===== src/rtl/memoria_responder_pkg.sv =====
// rtl/memoria_responder_pkg.sv - shared widths, FSM states and bank codes for the memory responder
package memoria_responder_pkg;

  localparam int ADDR_W = 4;
  localparam int DATA_W = 8;
  localparam int DEPTH  = 2 ** ADDR_W;

  typedef enum logic {
    ST_RUN  = 1'b0,
    ST_LOAD = 1'b1
  } loaderState_t;

  localparam logic BANK_INSTR = 1'b0;
  localparam logic BANK_DATA  = 1'b1;

  typedef logic [ADDR_W-1:0] memAddr_t;
  typedef logic [DATA_W-1:0] memWord_t;

  // The byte accepted at this address closes the image.
  function automatic logic isLastAddr(input memAddr_t addr);
    return addr == ADDR_W'(DEPTH - 1);
  endfunction

endpackage


===== src/rtl/memoria_responder_if.sv =====
// rtl/memoria_responder_if.sv - CPU instruction/data buses plus host loader handshake
interface memoria_responder_if;
  import memoria_responder_pkg::*;

  memAddr_t instMemAddrBus;
  memWord_t instMemDataBus;
  memAddr_t dataMemAddrBus;
  memWord_t dataMemInDataBus;
  logic     dm_we;
  memWord_t dataMemOutDataBus;

  logic     load_start;
  logic     load_sel;
  logic     load_valid;
  memWord_t load_data;
  logic     load_ready;
  memAddr_t load_addr;
  logic     load_done;
  logic     cpu_hold;

  // master: CPU and host side; slave: the responder
  modport master (
    output instMemAddrBus, dataMemAddrBus, dataMemInDataBus, dm_we,
    output load_start, load_sel, load_valid, load_data,
    input  instMemDataBus, dataMemOutDataBus,
    input  load_ready, load_addr, load_done, cpu_hold
  );

  modport slave (
    input  instMemAddrBus, dataMemAddrBus, dataMemInDataBus, dm_we,
    input  load_start, load_sel, load_valid, load_data,
    output instMemDataBus, dataMemOutDataBus,
    output load_ready, load_addr, load_done, cpu_hold
  );

endinterface


===== src/rtl/memoria_responder_banco_memoria.sv =====
// rtl/memoria_responder_banco_memoria.sv - register-array bank, async read, sync write and clear
module banco_memoria
  import memoria_responder_pkg::*;
(
  input  logic     clock,
  input  logic     clear,
  input  logic     wrEn,
  input  memAddr_t wrAddr,
  input  memWord_t wrData,
  input  memAddr_t rdAddr,
  output memWord_t rdData
);

  memWord_t mem [DEPTH];

  // Clear beats a concurrent write so reset owns the bank for that edge.
  always_ff @(posedge clock) begin
    if (clear) begin
      for (int i = 0; i < DEPTH; i++) begin
        mem[i] <= '0;
      end
    end else if (wrEn) begin
      mem[wrAddr] <= wrData;
    end
  end

  assign rdData = mem[rdAddr];

endmodule


===== src/rtl/memoria_responder.sv =====
// rtl/memoria_responder.sv - instruction/data memory responder with host image loader and CPU hold
module memoria_responder
  import memoria_responder_pkg::*;
(
  input  logic                clock,
  input  logic                reset,
  memoria_responder_if.slave  bus
);

  loaderState_t state, nextState;
  memAddr_t     loadAddr, nextAddr;
  logic         loadDone, nextDone;

  logic         instWe, dataWe;
  memAddr_t     dataWrAddr;
  memWord_t     dataWrData;

  always_ff @(posedge clock) begin
    if (reset) begin
      state    <= ST_RUN;
      loadAddr <= '0;
      loadDone <= 1'b0;
    end else begin
      state    <= nextState;
      loadAddr <= nextAddr;
      loadDone <= nextDone;
    end
  end

  always_comb begin
    nextState  = state;
    nextAddr   = loadAddr;
    nextDone   = 1'b0;
    instWe     = 1'b0;
    dataWe     = 1'b0;
    dataWrAddr = bus.dataMemAddrBus;
    dataWrData = bus.dataMemInDataBus;

    case (state)
      ST_RUN: begin
        dataWe = bus.dm_we;
        if (bus.load_start) begin
          nextState = ST_LOAD;
          nextAddr  = '0;
        end
      end

      ST_LOAD: begin
        dataWrAddr = loadAddr;
        dataWrData = bus.load_data;
        // A restart discards whatever byte arrives alongside it.
        if (bus.load_start) begin
          nextAddr = '0;
        end else if (bus.load_valid) begin
          instWe   = (bus.load_sel == BANK_INSTR);
          dataWe   = (bus.load_sel == BANK_DATA);
          nextAddr = loadAddr + ADDR_W'(1);
          if (isLastAddr(loadAddr)) begin
            nextState = ST_RUN;
            nextDone  = 1'b1;
          end
        end
      end

      default: begin
        nextState = ST_RUN;
      end
    endcase
  end

  // Instruction bank survives reset, so reset only needs to mask its write.
  banco_memoria instBank (
    .clock  (clock),
    .clear  (1'b0),
    .wrEn   (instWe & ~reset),
    .wrAddr (loadAddr),
    .wrData (bus.load_data),
    .rdAddr (bus.instMemAddrBus),
    .rdData (bus.instMemDataBus)
  );

  banco_memoria dataBank (
    .clock  (clock),
    .clear  (reset),
    .wrEn   (dataWe),
    .wrAddr (dataWrAddr),
    .wrData (dataWrData),
    .rdAddr (bus.dataMemAddrBus),
    .rdData (bus.dataMemOutDataBus)
  );

  assign bus.cpu_hold   = (state == ST_LOAD);
  assign bus.load_ready = (state == ST_LOAD);
  assign bus.load_addr  = loadAddr;
  assign bus.load_done  = loadDone;

endmodule


===== src/flat_wrapper.sv =====
// flat-port wrapper written by rule: the top's interface ports become plain ports
module memoria_responder_flat import memoria_responder_pkg::*;
  (clock, reset, bus_instMemAddrBus, bus_dataMemAddrBus, bus_dataMemInDataBus, bus_dm_we, bus_load_start, bus_load_sel, bus_load_valid, bus_load_data, bus_instMemDataBus, bus_dataMemOutDataBus, bus_load_ready, bus_load_addr, bus_load_done, bus_cpu_hold);
  memoria_responder_if bus_i ();
  input  logic clock;
  input  logic reset;
  input wire logic [$bits(bus_i.instMemAddrBus)-1:0] bus_instMemAddrBus;
  input wire logic [$bits(bus_i.dataMemAddrBus)-1:0] bus_dataMemAddrBus;
  input wire logic [$bits(bus_i.dataMemInDataBus)-1:0] bus_dataMemInDataBus;
  input wire logic [$bits(bus_i.dm_we)-1:0] bus_dm_we;
  input wire logic [$bits(bus_i.load_start)-1:0] bus_load_start;
  input wire logic [$bits(bus_i.load_sel)-1:0] bus_load_sel;
  input wire logic [$bits(bus_i.load_valid)-1:0] bus_load_valid;
  input wire logic [$bits(bus_i.load_data)-1:0] bus_load_data;
  output wire logic [$bits(bus_i.instMemDataBus)-1:0] bus_instMemDataBus;
  output wire logic [$bits(bus_i.dataMemOutDataBus)-1:0] bus_dataMemOutDataBus;
  output wire logic [$bits(bus_i.load_ready)-1:0] bus_load_ready;
  output wire logic [$bits(bus_i.load_addr)-1:0] bus_load_addr;
  output wire logic [$bits(bus_i.load_done)-1:0] bus_load_done;
  output wire logic [$bits(bus_i.cpu_hold)-1:0] bus_cpu_hold;
  assign bus_i.instMemAddrBus = bus_instMemAddrBus;
  assign bus_i.dataMemAddrBus = bus_dataMemAddrBus;
  assign bus_i.dataMemInDataBus = bus_dataMemInDataBus;
  assign bus_i.dm_we = bus_dm_we;
  assign bus_i.load_start = bus_load_start;
  assign bus_i.load_sel = bus_load_sel;
  assign bus_i.load_valid = bus_load_valid;
  assign bus_i.load_data = bus_load_data;
  assign bus_instMemDataBus = bus_i.instMemDataBus;
  assign bus_dataMemOutDataBus = bus_i.dataMemOutDataBus;
  assign bus_load_ready = bus_i.load_ready;
  assign bus_load_addr = bus_i.load_addr;
  assign bus_load_done = bus_i.load_done;
  assign bus_cpu_hold = bus_i.cpu_hold;
  memoria_responder u_core (.clock(clock), .reset(reset), .bus(bus_i));
endmodule

===== config.mk =====
export PLATFORM = asap7
export DESIGN_NAME = memoria_responder_flat
export DESIGN_NICKNAME = d
export VERILOG_FILES = /design/src/rtl/memoria_responder_pkg.sv /design/src/rtl/memoria_responder_if.sv /design/src/rtl/memoria_responder_banco_memoria.sv /design/src/rtl/memoria_responder.sv /design/src/flat_wrapper.sv
export SDC_FILE = /design/constraint.sdc
export NUM_CORES = 1
export LEC_CHECK = 0
export ABC_CLOCK_PERIOD_IN_PS = 200
export BUFFER_PORTS_ARGS = -buffer_cell BUFx2_ASAP7_75t_R
export CAP_MARGIN = 20
export CORE_ASPECT_RATIO = 0.8
export CORE_UTILIZATION = 31
export CORNER = BC
export CTS_CLUSTER_DIAMETER = 20
export DETAILED_ROUTE_END_ITERATION = 8
export HOLD_SLACK_MARGIN = 6.0
export SLEW_MARGIN = 30
export SYNTH_ARGS = -nofsm -noshare
export SYNTH_HDL_FRONTEND = slang
export SYNTH_SLANG_ARGS = --single-unit

===== constraint.sdc =====
# times in ps, capacitances in fF
create_clock -name clock -period 200 [get_ports clock]
set_input_delay 40 -clock clock [delete_from_list [all_inputs] [get_ports clock]]
set_output_delay 40 -clock clock [all_outputs]
set_load 0.5 [all_outputs]

# --- Yosys cells after proc, flatten, opt, wreduce, memory -nomap -nowiden ---
# Memory sizes are Yosys's and may differ from the RTL's.
# Index checks and enable logic that the tools add are counted.
word_totals:
  register_bits: 6
  latch_bits: 0
  mem_bits_rw: 256
  rom_bits: 0
  inputBits: 30
  out_inout_bits: 23
  wordCells: 45
  mem_count: 2
memory_table:
  columns: ["name", "words", "word_bits", "rd", "rd_clocked_by_memory_dff", "write_ports", "line", "source"]
  rows:
  - ["u_core.dataBank.mem", 16, 8, 1, 0, 16, "memoria_responder_banco_memoria.sv:14", "memWord_t mem [DEPTH];"]
  - ["u_core.instBank.mem", 16, 8, 1, 0, 1, "memoria_responder_banco_memoria.sv:14", null]
op_classes:
  addsub: 1
  n_mul: 0
  div_mod_pow: 0
  n_lt_le_gt_ge: 0
  n_eq_ne: 3
  shifts: 0
  muxes: 28
  n_bitwise: 5
  n_reduce_logical: 3
ops:
  columns: ["operator", "count"]
  rows:
  - ["4-bit 2-to-1 mux", 5]
  - ["1-bit 2-to-1 mux", 18]
  - ["8-bit 2-to-1 mux", 2]
  - ["4-bit one-hot mux with 2 select lines", 1]
  - ["8-bit OR reduction", 1]
  - ["4-bit by 1-bit adder with 4-bit output (second input constant)", 1]
  - ["4-bit == test (second input constant)", 1]
  - ["1-bit NOT", 4]
  - ["1-bit one-hot mux with 2 select lines", 2]
  - ["4-bit OR reduction", 1]
  - ["3-bit inequality test (second input constant)", 1]
  - ["2-bit inequality test (second input constant)", 1]
  - ["2-bit AND reduction", 1]
  - ["1-bit AND", 1]

# --- Logic depth before layout (Yosys ltp) ---
# Gate-level depths: netlist (run 1).
depth:
  depth_word: 8
  depth_mapped: 8
  mapped_depth_nobuf: 5

# --- Hierarchy ---
# Synthesis (run 1) repeated with hierarchy kept, for this count alone.
unflattened:
  hier_cells: 1586
  area_unflattened_um2: 201.685
modules_own_cells:
  columns: ["module", "instances", "cells_per_inst", "area_per_inst_um2", "seq_area_each_um2"]
  rows:
  - ["banco_memoria", 2, 761, 97.453, 37.325]
  - ["memoria_responder", 1, 64, 6.780, 1.750]

# --- Worst setup path after synthesis (run 1) ---
# No wires, ideal clock.
synth_path:
  path_type: "in2out"
  startpoint: "input port bus_dataMemAddrBus[1]"
  endpoint: "output port bus_dataMemOutDataBus[2]"
  arrival_time_ps: 180.1
  required_time_ps: 160.0
  path_slack_ps: -20.1
  stages: 7
  path_cell_list: "BUFx2 -> INVx1 -> BUFx2 -> BUFx2 -> OA211x2 -> OA21x2 -> AO221x1"
synth_via:
  elab_chain_len: 1
synth_lines:
  columns: ["item", "line", "source"]
  rows:
  - ["start: declaration", "flat_wrapper.sv:8", "input wire logic [$bits(bus_i.dataMemAddrBus)-1:0] bus_dataMemAddrBus;"]
  - ["memory 16 x 8 bit", null, null]
  - ["end: declaration", "flat_wrapper.sv:16", "output wire logic [$bits(bus_i.dataMemOutDataBus)-1:0] bus_dataMemOutDataBus;"]
# Every way passes these cells.

# --- Worst setup path after layout (run 1) ---
layout_path:
  startpoint: "memory u_core.dataBank.mem[6][5] (netlist bit)"
  endpoint: "output port bus_dataMemOutDataBus[5]"
layout_via:
  elab_chain_len: 1
layout_lines:
  columns: ["item", "line"]
  rows:
  - ["start: declaration", "memoria_responder_banco_memoria.sv:14"]
  - ["memory 16 x 8 bit", null]
# Every way passes these cells.

==> results of run 1 <==
-- critical path, cell delays in order, from the launching register on --
cell      delay (ps)
DFFHQNx1          42
AND2x2            17
AO21x1            13
AND3x1            22
NOR3x1            13
AO221x1           25
BUFx3             14
-- routing by layer --
metal,GRT usage,share of wire,vias up
M3,0.149,0.46,824
M4,0.0138,0.093,73
M2,0.208,0.43,8281
M1,-,-,5741
M6,0,0,0
M5,0.0132,0.019,0
M7,0,0,-
-- state kept, by name (all words and copies together), names as in the netlist --
name	cells
u_core.bus.cpu_hold	1
u_core.bus.load_addr	4
u_core.bus.load_done	1
u_core.dataBank.mem	128
u_core.instBank.mem	128
-- cell type report --
| class | count | area share |
|---|---|---|
| Clock buffer | 26 | 0.0266 |
| Sequential cell | 262 | 0.329 |
| Tap cell | 206 | 0.0259 |
| Multi-Input combinational cell | 1069 | 0.456 |
| Inverter | 126 | 0.0245 |
| Timing Repair Buffer | 301 | 0.138 |
-- report_power, final --
part / internal [mW] / total [mW] / switching (mW)
sequential: 2.03 / 2.06 / 0.0310
combinational: 0.308 / 0.627 / 0.319
clock: 0.839 / 1.55 / 0.714
total: 3.18 / 4.24 / 1.06
-- synthesized netlist by cell type --
cell,n
AND2x2,34
AND3x1,135
AND4x1,5
AND5x2,1
AO21x1,191
AO221x1,12
AO32x1,3
AOI211x1,16
AOI21x1,2
BUFx12f,2
BUFx2,97
BUFx3,40
BUFx4f,2
BUFx6f,4
DFFHQNx1,262
INVx1,123
INVx2,3
NAND2x1,221
NAND3x1,1
NOR2x1,151
NOR3x1,2
OA211x2,109
OA21x2,104
OA33x2,8
OAI21x1,9
OR2x2,13
OR3x1,32
OR4x1,12
OR5x1,3
XNOR2x2,2
-- logic make-up (layout without fill, tap and decap cells) --
logic type,Yosys count,count (layout),synth area share
compound gates,454,456,0.242
xor+xnor,2,2,0.00164
buf+inv,271,453,0.0893
flops,262,262,0.390
simple gates,610,611,0.277
-- final timing paths --
path	from	to	slack, ps	cells past startpoint
worst min register to register	u_core.instBank.mem[4][2]	u_core.instBank.mem[4][2]	45	2
worst max-delay path	u_core.dataBank.mem[6][5]	bus_dataMemOutDataBus[5]	-53	6
worst min-delay path	bus_load_data[2]	u_core.dataBank.mem[5][2]	11	3
worst max register to register	u_core.bus.cpu_hold	u_core.dataBank.mem[11][1]	-14	9
-- repair_timing --
action                                 4_1_cts  5_1_grt
pin swaps                                   66       38
cloned                                      11        6
setup buffers                               62       27
hold buffers                                 3        0
setup endpoints to repair                  171      257
endpoints found under the hold margin        3        0
resized for setup                          109       55
==> run summary, run 1 <==
The run finished, with violations left. The final reports fail on negative setup slack. In the layout the commonest cells are DFFHQNx1, AO21x1, NAND2x1. Final clock period utilization by the worst path: 1.27. The number of buffers added on ports is 52. IR analysis of the VDD net gives a maximum drop of 7630 uV. Aggregate global routing overflow: 0.

The total number of H-tree levels came out at 1. The logs give 210 um2 for the placement-stage cell area and 2150 um for the length of routed wiring on M2. The final worst setup slack came out at -53.0 ps.

The post-CTS clock slew at the launch and capture registers of the worst setup and hold paths is 13 ps, and the total number of placement rows is 82. The routed design uses 2300 um of M3 wire. The run gives 0.406 as the normalized max-slew margin.

The run gives 6 as the number of iterations in the first detailed-routing pass. In this run the cell area of the synthesized design comes to 196 um2. Number of warnings reported in the yosys synthesis log: 1. The run gives 160 ps as the required time at the endpoint of the critical path. The run gives 12900 as the number of global-route vias before repair.

The floorplan step defined a core boundary enclosing 620 um2. Fill cells in the final layout number 2920. The run gives 0.374 as the end-of-flow core utilization. The remaining antenna violation count is 0, and the post-synthesis cell count is 1599. Compared with the post-synthesis result, the final layout area differs by 18.7%.

Prior to clock tree synthesis, the placed netlist has a worst setup slack of -27.8 ps. For the initial core utilization, the log shows 0.315. The tools report the placed wire-length estimate after detailed placement as 3290 um.

The number of nets in the synthesized netlist is 1629. The synthesized area divided by synthesized cell count was 0.122 um2; the fraction of layout instances using a drive strength above 1 was 0.373. After the flow finishes, the layout carries non-filler instances totaling 1990. The first global-routing pass estimated 7360 um of wire.

The number of hold violations in the final report is 0. In this run, synthesis produced a sequential element count of 262. Detailed-route via count: 14900. The overall routed net length was 5010 um; the total clock buffers created by CTS was 16.

In this run, the number of DRC markers left after iteration 0 of detailed routing was 323. In this run the worst hold path is classified as in2reg. Static timing analysis puts the maximum clock frequency at 3950 MHz. The sequential area share after synthesis was 0.390. Setup violations remaining at the end of the flow were counted as 180. The finished cells cover 232 um2.

The endpoint class of the critical path is a primary output. Kind of critical path: reg2out. The later pin in the worst-skew pair is clocked with a latency of 64 ps. The count of pins over their slew limit is 0, and the antenna diode instance count is 0. Dividing total power by cell area gives a power density of 18300 nW/um2. The congestion estimate from routability-driven global placement came to 0.579. The maximum count of clock buffers along a single path is 3.

Clock tree synthesis found a total of 262 sinks. The tools report the sum of M4 wire segment lengths after detailed routing as 466 um. The most common library cell in the layout ignoring fill and taps was DFFHQNx1.

The total power consumption of the routed design came out at 4.24 mW. The final net count was 1806; the sequential cell area was 76.4 um2. Slew at the pin with the worst max-slew slack: 190 ps.

Setup total negative slack on the finished layout was measured at -1743 ps. Setup repair after global routing could not meet its margin everywhere. The area of the die is 736 um2. Summed over all instances, the cell type with the most area after synthesis is DFFHQNx1.

Dividing the detail-routed wire length by the instance count gives 2.52 um. In the routed layout, each cell is associated on average with a via count of 7.50. Summed over all cells, the static leakage comes to 170 nW.

The tools report the total I/O pin count as 53. The final worst hold slack was 10.6 ps; the reported max-cap violation count was 0. The number of placed instances, taps included is 1857. TritonCTS built the clock tree. From bottom edge to top edge, the die measures 24.5 um. For the post-route DRC violation count, the log shows 0.

The multi-input combinational cells in the finished layout cover a total of 106 um2. The worst path in the final design needs a cycle of 253 ps, including I/O delays and setup. The pin count of the biggest net entering global routing is 51. The tools report the cell chosen for the clock root as BUFx8. Along the worst path, the maximum fanout reaches 2. Data arrival time of the worst path: 213 ps.

The die span in x is 30.1 um. The worst setup path is launched from a flop. The overall fraction of global-route tracks in use is 0.0790.

The area share of the leading cell type in the synthesized netlist works out to 0.390. The distinct cell type count of the synthesized netlist is 30, and the clock skew is 4.20 ps. In the post-synthesis netlist, the biggest area contributors are DFFHQNx1, NAND2x1, AO21x1.
Note: power is estimated with default switching activity, not from simulation.
==> run 2, diff against run 1 <==
- GPL_TIMING_DRIVEN: default -> 0
==> run 2 against run 1 <==
  * First-iteration DRC count shrank 8.0%
  * Power is 3.2% higher
  * Clock power rose by 8%
  * Cell area up 0.88%
  * The run still ends with negative setup slack unresolved
  * Sequential share of layout area down 0.30 points
  * Via count is 4.6% higher
  * Die area is the same
  * Register-to-register slack got worse by 8 ps
  * Highest routed layer unchanged
  * Critical path type unchanged
  * Clock skew grew 1.7 ps
  * Sequential power about the same
  * Core utilization is 0.33 points higher
==> run summary, run 2 (synthesis gave the netlist of run 1 again) <==
The run finished, with violations left. The final reports fail on negative setup slack. The logs give 7990 um (+8.5%) for the first-pass GRT wire length and 262 (unchanged) for the total clock sinks.

Setup repair after global routing could not meet its margin everywhere. The detailed-route via count is 15600 (+4.6%), and the placed wire-length estimate after detailed placement is 3780 um (+15%). The number of hold violations in the final report was 0 (unchanged). STA classifies the critical path endpoint as a primary output. The required time at the endpoint of the critical path was 160 ps (about the same); the post-route minimum period was 259 ps (+6.31 ps).

The length of routed wiring on M2 is 2370 um (+9.9%), and the reported max-cap violation count is 0 (unchanged). Leakage component of the power: 176 nW (+3.5%). The min-delay analysis places its worst path in the category in2reg.

The remaining antenna violation count came out at 0 (unchanged). The fraction of layout instances using a drive strength above 1 is 0.374 (+0.000430), and the routed via count divided by cell count is 7.79 (+3.9%). Post-route DRC violation count: 0 (unchanged).

TritonCTS built the clock tree. Walking the worst path, the cells encountered are NAND2x1 -> OA211x2 -> OR3x1 -> AND4x1 -> OR3x1 -> BUFx3. The run gives 5.91 ps (+1.72 ps) as the clock skew.

The overall routed net length is 5570 um (+11%). The logs give 207 um2 (-1.6%) for the placement-stage cell area and 0 (unchanged) for the antenna diode instance count. The tools report the total clock buffers created by CTS as 16 (unchanged).

The logs give 0.774 (+0.367) for the normalized max-slew margin and -59.4 ps (-6.31 ps) for the final worst setup slack. The most common library cell in the layout ignoring fill and taps is DFFHQNx1. The number of buffers added on ports was 46 (-12%).

The overall fraction of global-route tracks in use was 0.0881 (+0.00908); the initial core utilization was 0.315 (unchanged). The run gives 6900 uV (-9.6%) as the worst ir drop on vdd. The type of element launching the critical path is a flop. For the setup TNS after final layout, the log shows -2601 ps (-858 ps). Cell chosen for the clock root: BUFx8. Count of non-filler cells in the finished layout: 2004 (+0.70%).

The post-CTS clock slew at the launch and capture registers of the worst setup and hold paths is 15 ps (+2 ps), and the number of iterations in the first detailed-routing pass is 5 (-1). For this design, the slowest cell found on the critical path is DFFHQNx1. The tools report the sum of M3 wire segment lengths after detailed routing as 2420 um (+5.1%).

The tools report the later-pin clock latency in the skew report as 66 ps (about the same). The maximum clock frequency was 3860 MHz (-2.4%). The detailed router's first-iteration violation count came out at 297 (-8.0%). Number of global-route vias before repair: 13300 (+3.1%).

The run gives 736 um2 (unchanged) as the area of the die. The die span in x was 30.1 um (unchanged). The final clock period utilization by the worst path is 1.30 (+0.0316). End-of-flow core utilization: 0.378 (+0.00329).

Placer congestion estimate: 0.584 (+0.86%). The run gives 0 (unchanged) as the count of pins over their slew limit. The tools report the total of endpoints with negative setup slack in the final report as 167 (-7.2%). The cell with the most instances on the worst path was OR3x1.

The chip height came out at 24.5 um (unchanged). The sum of M4 wire segment lengths after detailed routing is 669 um (+44%), and the maximum single-stage delay on the critical path is 44 ps (+2 ps). The run gives 0 (unchanged) as the aggregate global routing overflow.

The pin count of the biggest net entering global routing is 24 (-53%), and the power density normalized to cell area is 18700 nW/um2 (+2.3%). The tools report the final net count as 1818 (+0.66%). The top cell types in the final layout, fill and taps aside, are DFFHQNx1, NAND2x1, AO21x1.

The critical path is of the reg2out type. The tools report the total number of placement rows as 82 (unchanged). The data arrival time of the worst path came out at 219 ps (+6 ps).

The relative area change from synthesis to final layout came out at 19.7%. The placeable core area was 620 um2 (unchanged). The final worst hold slack was 9.31 ps (-1.25 ps); the detailed-route wire length per cell was 2.78 um (+10%). The highest net fanout along the worst path was 2 (unchanged). The tools report the total number of H-tree levels as 1 (unchanged).

The final cell area excluding filler cells is 234 um2 (+0.88%), and the total I/O pin count is 53 (unchanged). The number of placed instances, taps included was 1851 (-0.32%). The slew at the pin with the worst max-slew slack is 72.4 ps (-118 ps).

The maximum count of clock buffers along a single path came out at 3 (unchanged).
[run 2: changes by cell type in the layout (fill, tap and decap cells not counted), sizes merged]
| cell | change |
|---|---|
| BUF | +13 |
| OA211 | -1 |
| OR2 | -1 |
| INV | +3 |
[run 2: layer usage]
layer | up-vias | part of all wire | global-route usage
M4 | 87 | 0.12 | 0.0232
M1 | 5764 | - | -
M3 | 1124 | 0.43 | 0.160
M7 | - | 0 | 0
M5 | 0 | 0.021 | 0.0143
M2 | 8637 | 0.42 | 0.233
M6 | 0 | 0 | 0
[run 2: critical path: cells and delay by family (launching register included)]
| kind | cells | cell delay, ps |
|---|---|---|
| AO/OA/AOI/OAI | 1 | 26 |
| buffers and inverters | 1 | 15 |
| flip-flops | 1 | 44 |
| AND/OR/NAND/NOR | 4 | 68 |
[run 2: path summary, 6_finish.rpt]
kind	cells past startpoint	endpoint	start	slack [ps]
setup / recovery	6	bus_dataMemOutDataBus[1]	u_core.dataBank.mem[13][1]	-59
hold / removal	3	u_core.instBank.mem[14][0]	bus_load_data[0]	9
setup reg to reg	9	u_core.dataBank.mem[11][4]	u_core.bus.cpu_hold	-22
hold reg to reg	2	u_core.instBank.mem[4][3]	u_core.instBank.mem[4][3]	45
[run 2: power breakdown]
part / switching (mW) / total [mW] / internal, mW / leakage [nW]
registers: 0.0306 / 2.06 / 2.03 / 38.2
logic: 0.343 / 0.639 / 0.296 / 131
clock network: 0.740 / 1.68 / 0.938 / 6.70
[run 2: timing repair]
item                       CTS  global route
hold buffers                12             0
setup buffers               68            36
setup endpoints to repair  167           205
hold endpoints to repair    53             0
resized for setup          191            58
pin swaps                   58            25
gates cloned                16             6
[run 2: area by class of cell]
class | instances | area, um2
Fill cell | 2916 | 386
Multi-Input combinational cell | 1067 | 105
Sequential cell | 262 | 76.4
Timing Repair Buffer | 180 | 18.3
Buffer | 134 | 16.2
Clock buffer | 26 | 6.74
Tap cell | 206 | 6.01
Inverter | 126 | 5.67
Clock inverter | 2 | 0.146
Timing Repair inverter | 1 | 0.0583
[run 2: stage by stage]
step	setup WS (ps)	power, mW
final	-59.4	4.38
after global placement	-61.0	2.66
after CTS	-62.6	4.37
after floorplan	-2.60	2.53
after detailed placement	-61.6	2.66
after global routing	-65.1	4.46
==> run 3, diff against run 2 <==
- ABC_CLOCK_PERIOD_IN_PS: 200 -> 210
- CORE_MARGIN: default -> 1.2
- CORE_UTILIZATION: 31 -> 56
- PLACE_DENSITY: default -> 0.78
- clock period: 200 -> 210 ps (I/O delays scaled with it)
==> run 3 against run 2 <==
  * The flow still finishes with violations (negative setup slack)
  * Register-to-register slack improved by 14 ps
  * Clock skew rose by 1.1 ps
  * Hold slack improved by 3.0 ps
  * Combinational power fell by 7.4%
  * Wire length fell by 6.2%
  * Flip-flop and latch count did not move
  * Critical path depth did not move
  * Clock power fell by 5%
  * Clock-buffer cell count rose by 28
  * Critical path type unchanged
  * Critical endpoint unchanged
  * Largest power group unchanged
==> run summary, run 3 (synthesis gave the netlist of run 1 again) <==
For the count of pins over their slew limit, the log shows 0 (unchanged). For the detailed-route via count, the log shows 15900 (+1.9%). The logs give 1837 (+1.0%) for the final net count and 1751 (-40%) for the count of filler cells inserted in the layout. The run gives 203 um2 (-1.8%) as the placement-stage cell area. The normalized max-slew margin was 0.818 (+0.0441). The highest net fanout along the worst path is 2 (unchanged). The min-delay analysis places its worst path in the category in2reg. Maximum count of clock buffers along a single path: 3 (unchanged). Compared with the post-synthesis result, the final layout area differs by 16.1%. The logs give 53 (unchanged) for the total I/O pin count and 1951 (-2.6%) for the count of non-filler cells in the finished layout.

The required time at the endpoint of the critical path is 168 ps (+8 ps). The setup TNS after final layout came out at -956 ps (+1645 ps). The logs give 2270 um (-6.0%) for the sum of M3 wire segment lengths after detailed routing and 61 (-26%) for the total number of placement rows. The post-route DRC violation count came out at 0 (unchanged).

The tools report the later-pin clock latency in the skew report as 79 ps (+13 ps). The tools report the total clock buffers created by CTS as 30 (+14). The worst ir drop on vdd came out at 8740 uV (+27%). The maximum single-stage delay on the critical path was 41 ps (-4 ps). The data arrival time of the worst path was 226 ps (+7 ps); the number of iterations in the first detailed-routing pass was 4 (-1). For the overall routed net length, the log shows 5220 um (-6.2%). The sum of M4 wire segment lengths after detailed routing was 877 um (+31%); the fraction of layout instances using a drive strength above 1 was 0.366 (-0.00743).

The worst path in the final design needs a cycle of 268 ps, including I/O delays and setup. The cell-internal power was 3.12 mW (-4.3%). The worst slack at placement was -52.1 ps (+9.52 ps). The combined area of the multi-input logic cells was 103 um2 (-1.8%); the post-CTS clock slew at the launch and capture registers of the worst setup and hold paths was 13 ps (-3 ps). The logs give 76.4 um2 (unchanged) for the sequential cell area and 227 um2 (-3.0%) for the final cell area excluding filler cells. By startpoint and endpoint, the worst setup path is classified as reg2out. The run gives 343 um2 (-45%) as the placeable core area.

The number of hold violations in the final report was 0 (unchanged). TritonCTS built the clock tree. Area of the die: 445 um2 (-40%).

Leakage component of the power: 165 nW (-6.0%). Setup repair after global routing could not meet its margin everywhere. Leaving out fill and tap cells, the most frequent cell in the layout is DFFHQNx1. The tree is rooted in a BUFx4. The number of placed instances, taps included was 1767 (-4.5%); the power density normalized to cell area was 18300 nW/um2 (-2.1%).

The total clock sinks was 262 (unchanged). By instance count, the cell type seen most on the critical path is OR3x1. The tools report the pin count of the biggest net entering global routing as 17 (-29%). Final clock period utilization by the worst path: 1.28. Traced cell by cell, the critical path runs through NAND2x1 -> OA211x2 -> OR3x1 -> AND4x1 -> OR3x1 -> BUFx3. The total of endpoints with negative setup slack in the final report is 55 (-67%), and the remaining antenna violation count is 0 (unchanged).

The detailed-route wire length per cell came out at 2.68 um (-3.6%). The tools report the type of element launching the critical path as a flop. The run gives 0 (unchanged) as the antenna diode instance count. Routed via count divided by cell count: 8.15 (+4.7%). The length of routed wiring on M2 came out at 1920 um (-19%). The worst setup path is captured at a primary output. The run gives 0.570 (+0.255) as the initial core utilization. The chip height works out to 19.1 um (-22%). The tools report the net load switching power as 1.04 mW (-6.8%).

The die span in x is 23.3 um (-23%), and the detailed router's first-iteration violation count is 476 (+60%). The aggregate global routing overflow is 0 (unchanged). For the first-pass GRT wire length, the log shows 7580 um (-5.1%). The run finished, with violations left. The slew at the pin with the worst max-slew slack was 58.2 ps (-14.1 ps); the maximum clock frequency was 3730 MHz. The final reports fail on negative setup slack. The run gives -58.2 ps (+1.11 ps) as the final worst setup slack. The total number of H-tree levels is 1 (unchanged), and the portion of total power attributed to sequential cells is 0.472 (about the same). In this design, the largest share of critical-path delay is due to simple AND/OR/NAND/NOR gates. The overall fraction of global-route tracks in use is 0.135 (+0.0470). The placer congestion estimate is 0.623 (+6.6%), and the switching part of the total power is 0.249 (-0.00500). Leaving out fill and tap cells, the most frequent cells in the layout are DFFHQNx1, NAND2x1, AO21x1.

The clock skew is 6.99 ps (+1.08 ps). The tools report the final worst hold slack as 12.3 ps (+3.03 ps). For the placed wire-length estimate after detailed placement, the log shows 3440 um (-8.9%).

Cell at the slowest stage of the critical path: DFFHQNx1. Part of the total power dissipated in combinational logic: 0.142 (-0.004). The buffers plus inverters on the worst setup path is 1 (unchanged).

The proportion of power drawn by the clock network is 0.385 (+0.002). The number of buffers added on ports was 46 (unchanged); the number of global-route vias before repair was 13500 (+1.6%). The reported max-cap violation count was 0 (unchanged).
-- run 3: power groups by stage --
stage	clock [mW]	sequential [mW]	combinational (mW)
4_1_cts	1.60	1.97	0.552
3_3_place_gp	0	2.03	0.495
5_1_grt	1.66	1.97	0.605
6_report	1.60	1.97	0.592
2_1_floorplan	0	2.03	0.383
3_5_place_dp	0	2.03	0.496
-- run 3: final timing paths --
path | end | startpoint | cells past startpoint | slack [ps]
max | bus_dataMemOutDataBus[1] | u_core.dataBank.mem[13][1] | 6 | -58
min | u_core.bus.load_done | bus_load_valid | 4 | 12
max reg2reg | u_core.dataBank.mem[9][2] | u_core.bus.cpu_hold | 9 | -8
min reg2reg | u_core.instBank.mem[8][3] | u_core.instBank.mem[8][3] | 2 | 45
-- run 3: routing by layer --
| layer | global-route usage | vias to the layer above | share of wire |
|---|---|---|---|
| M7 | 0 | - | 0 |
| M6 | 0 | 0 | 0.00057 |
| M5 | 0.0248 | 4 | 0.028 |
| M4 | 0.0408 | 149 | 0.17 |
| M3 | 0.243 | 1427 | 0.43 |
| M2 | 0.356 | 8513 | 0.37 |
| M1 | - | 5814 | - |
-- run 3: layout make-up --
type | count | share of cell area
sequential | 262 | 0.336
inverter | 126 | 0.0251
clock buffer | 54 | 0.0344
tap | 122 | 0.0157
timing repair buffer | 185 | 0.0719
buffer | 135 | 0.0645
multi-input combinational | 1067 | 0.452
-- run 3: stage by stage --
step	power [mW]	util
CTS	4.12	0.644
floorplan	2.41	-
global route	4.23	0.662
finish	4.16	0.662
global placement	2.52	0.591
detailed placement	2.52	0.591
-- run 3: tightest hold or removal path, stage by stage --
cell and delay (ps):
BUFx2 12, BUFx2 17, AND3x1 13, AND3x1 14
-- run 3: what timing repair did --
item	in CTS	in global routing
endpoints found under the hold margin	54	0
resized for setup	108	66
pin swaps	54	33
setup buffers	59	53
cloned	3	1
hold buffers	25	0
setup endpoints to repair	145	173
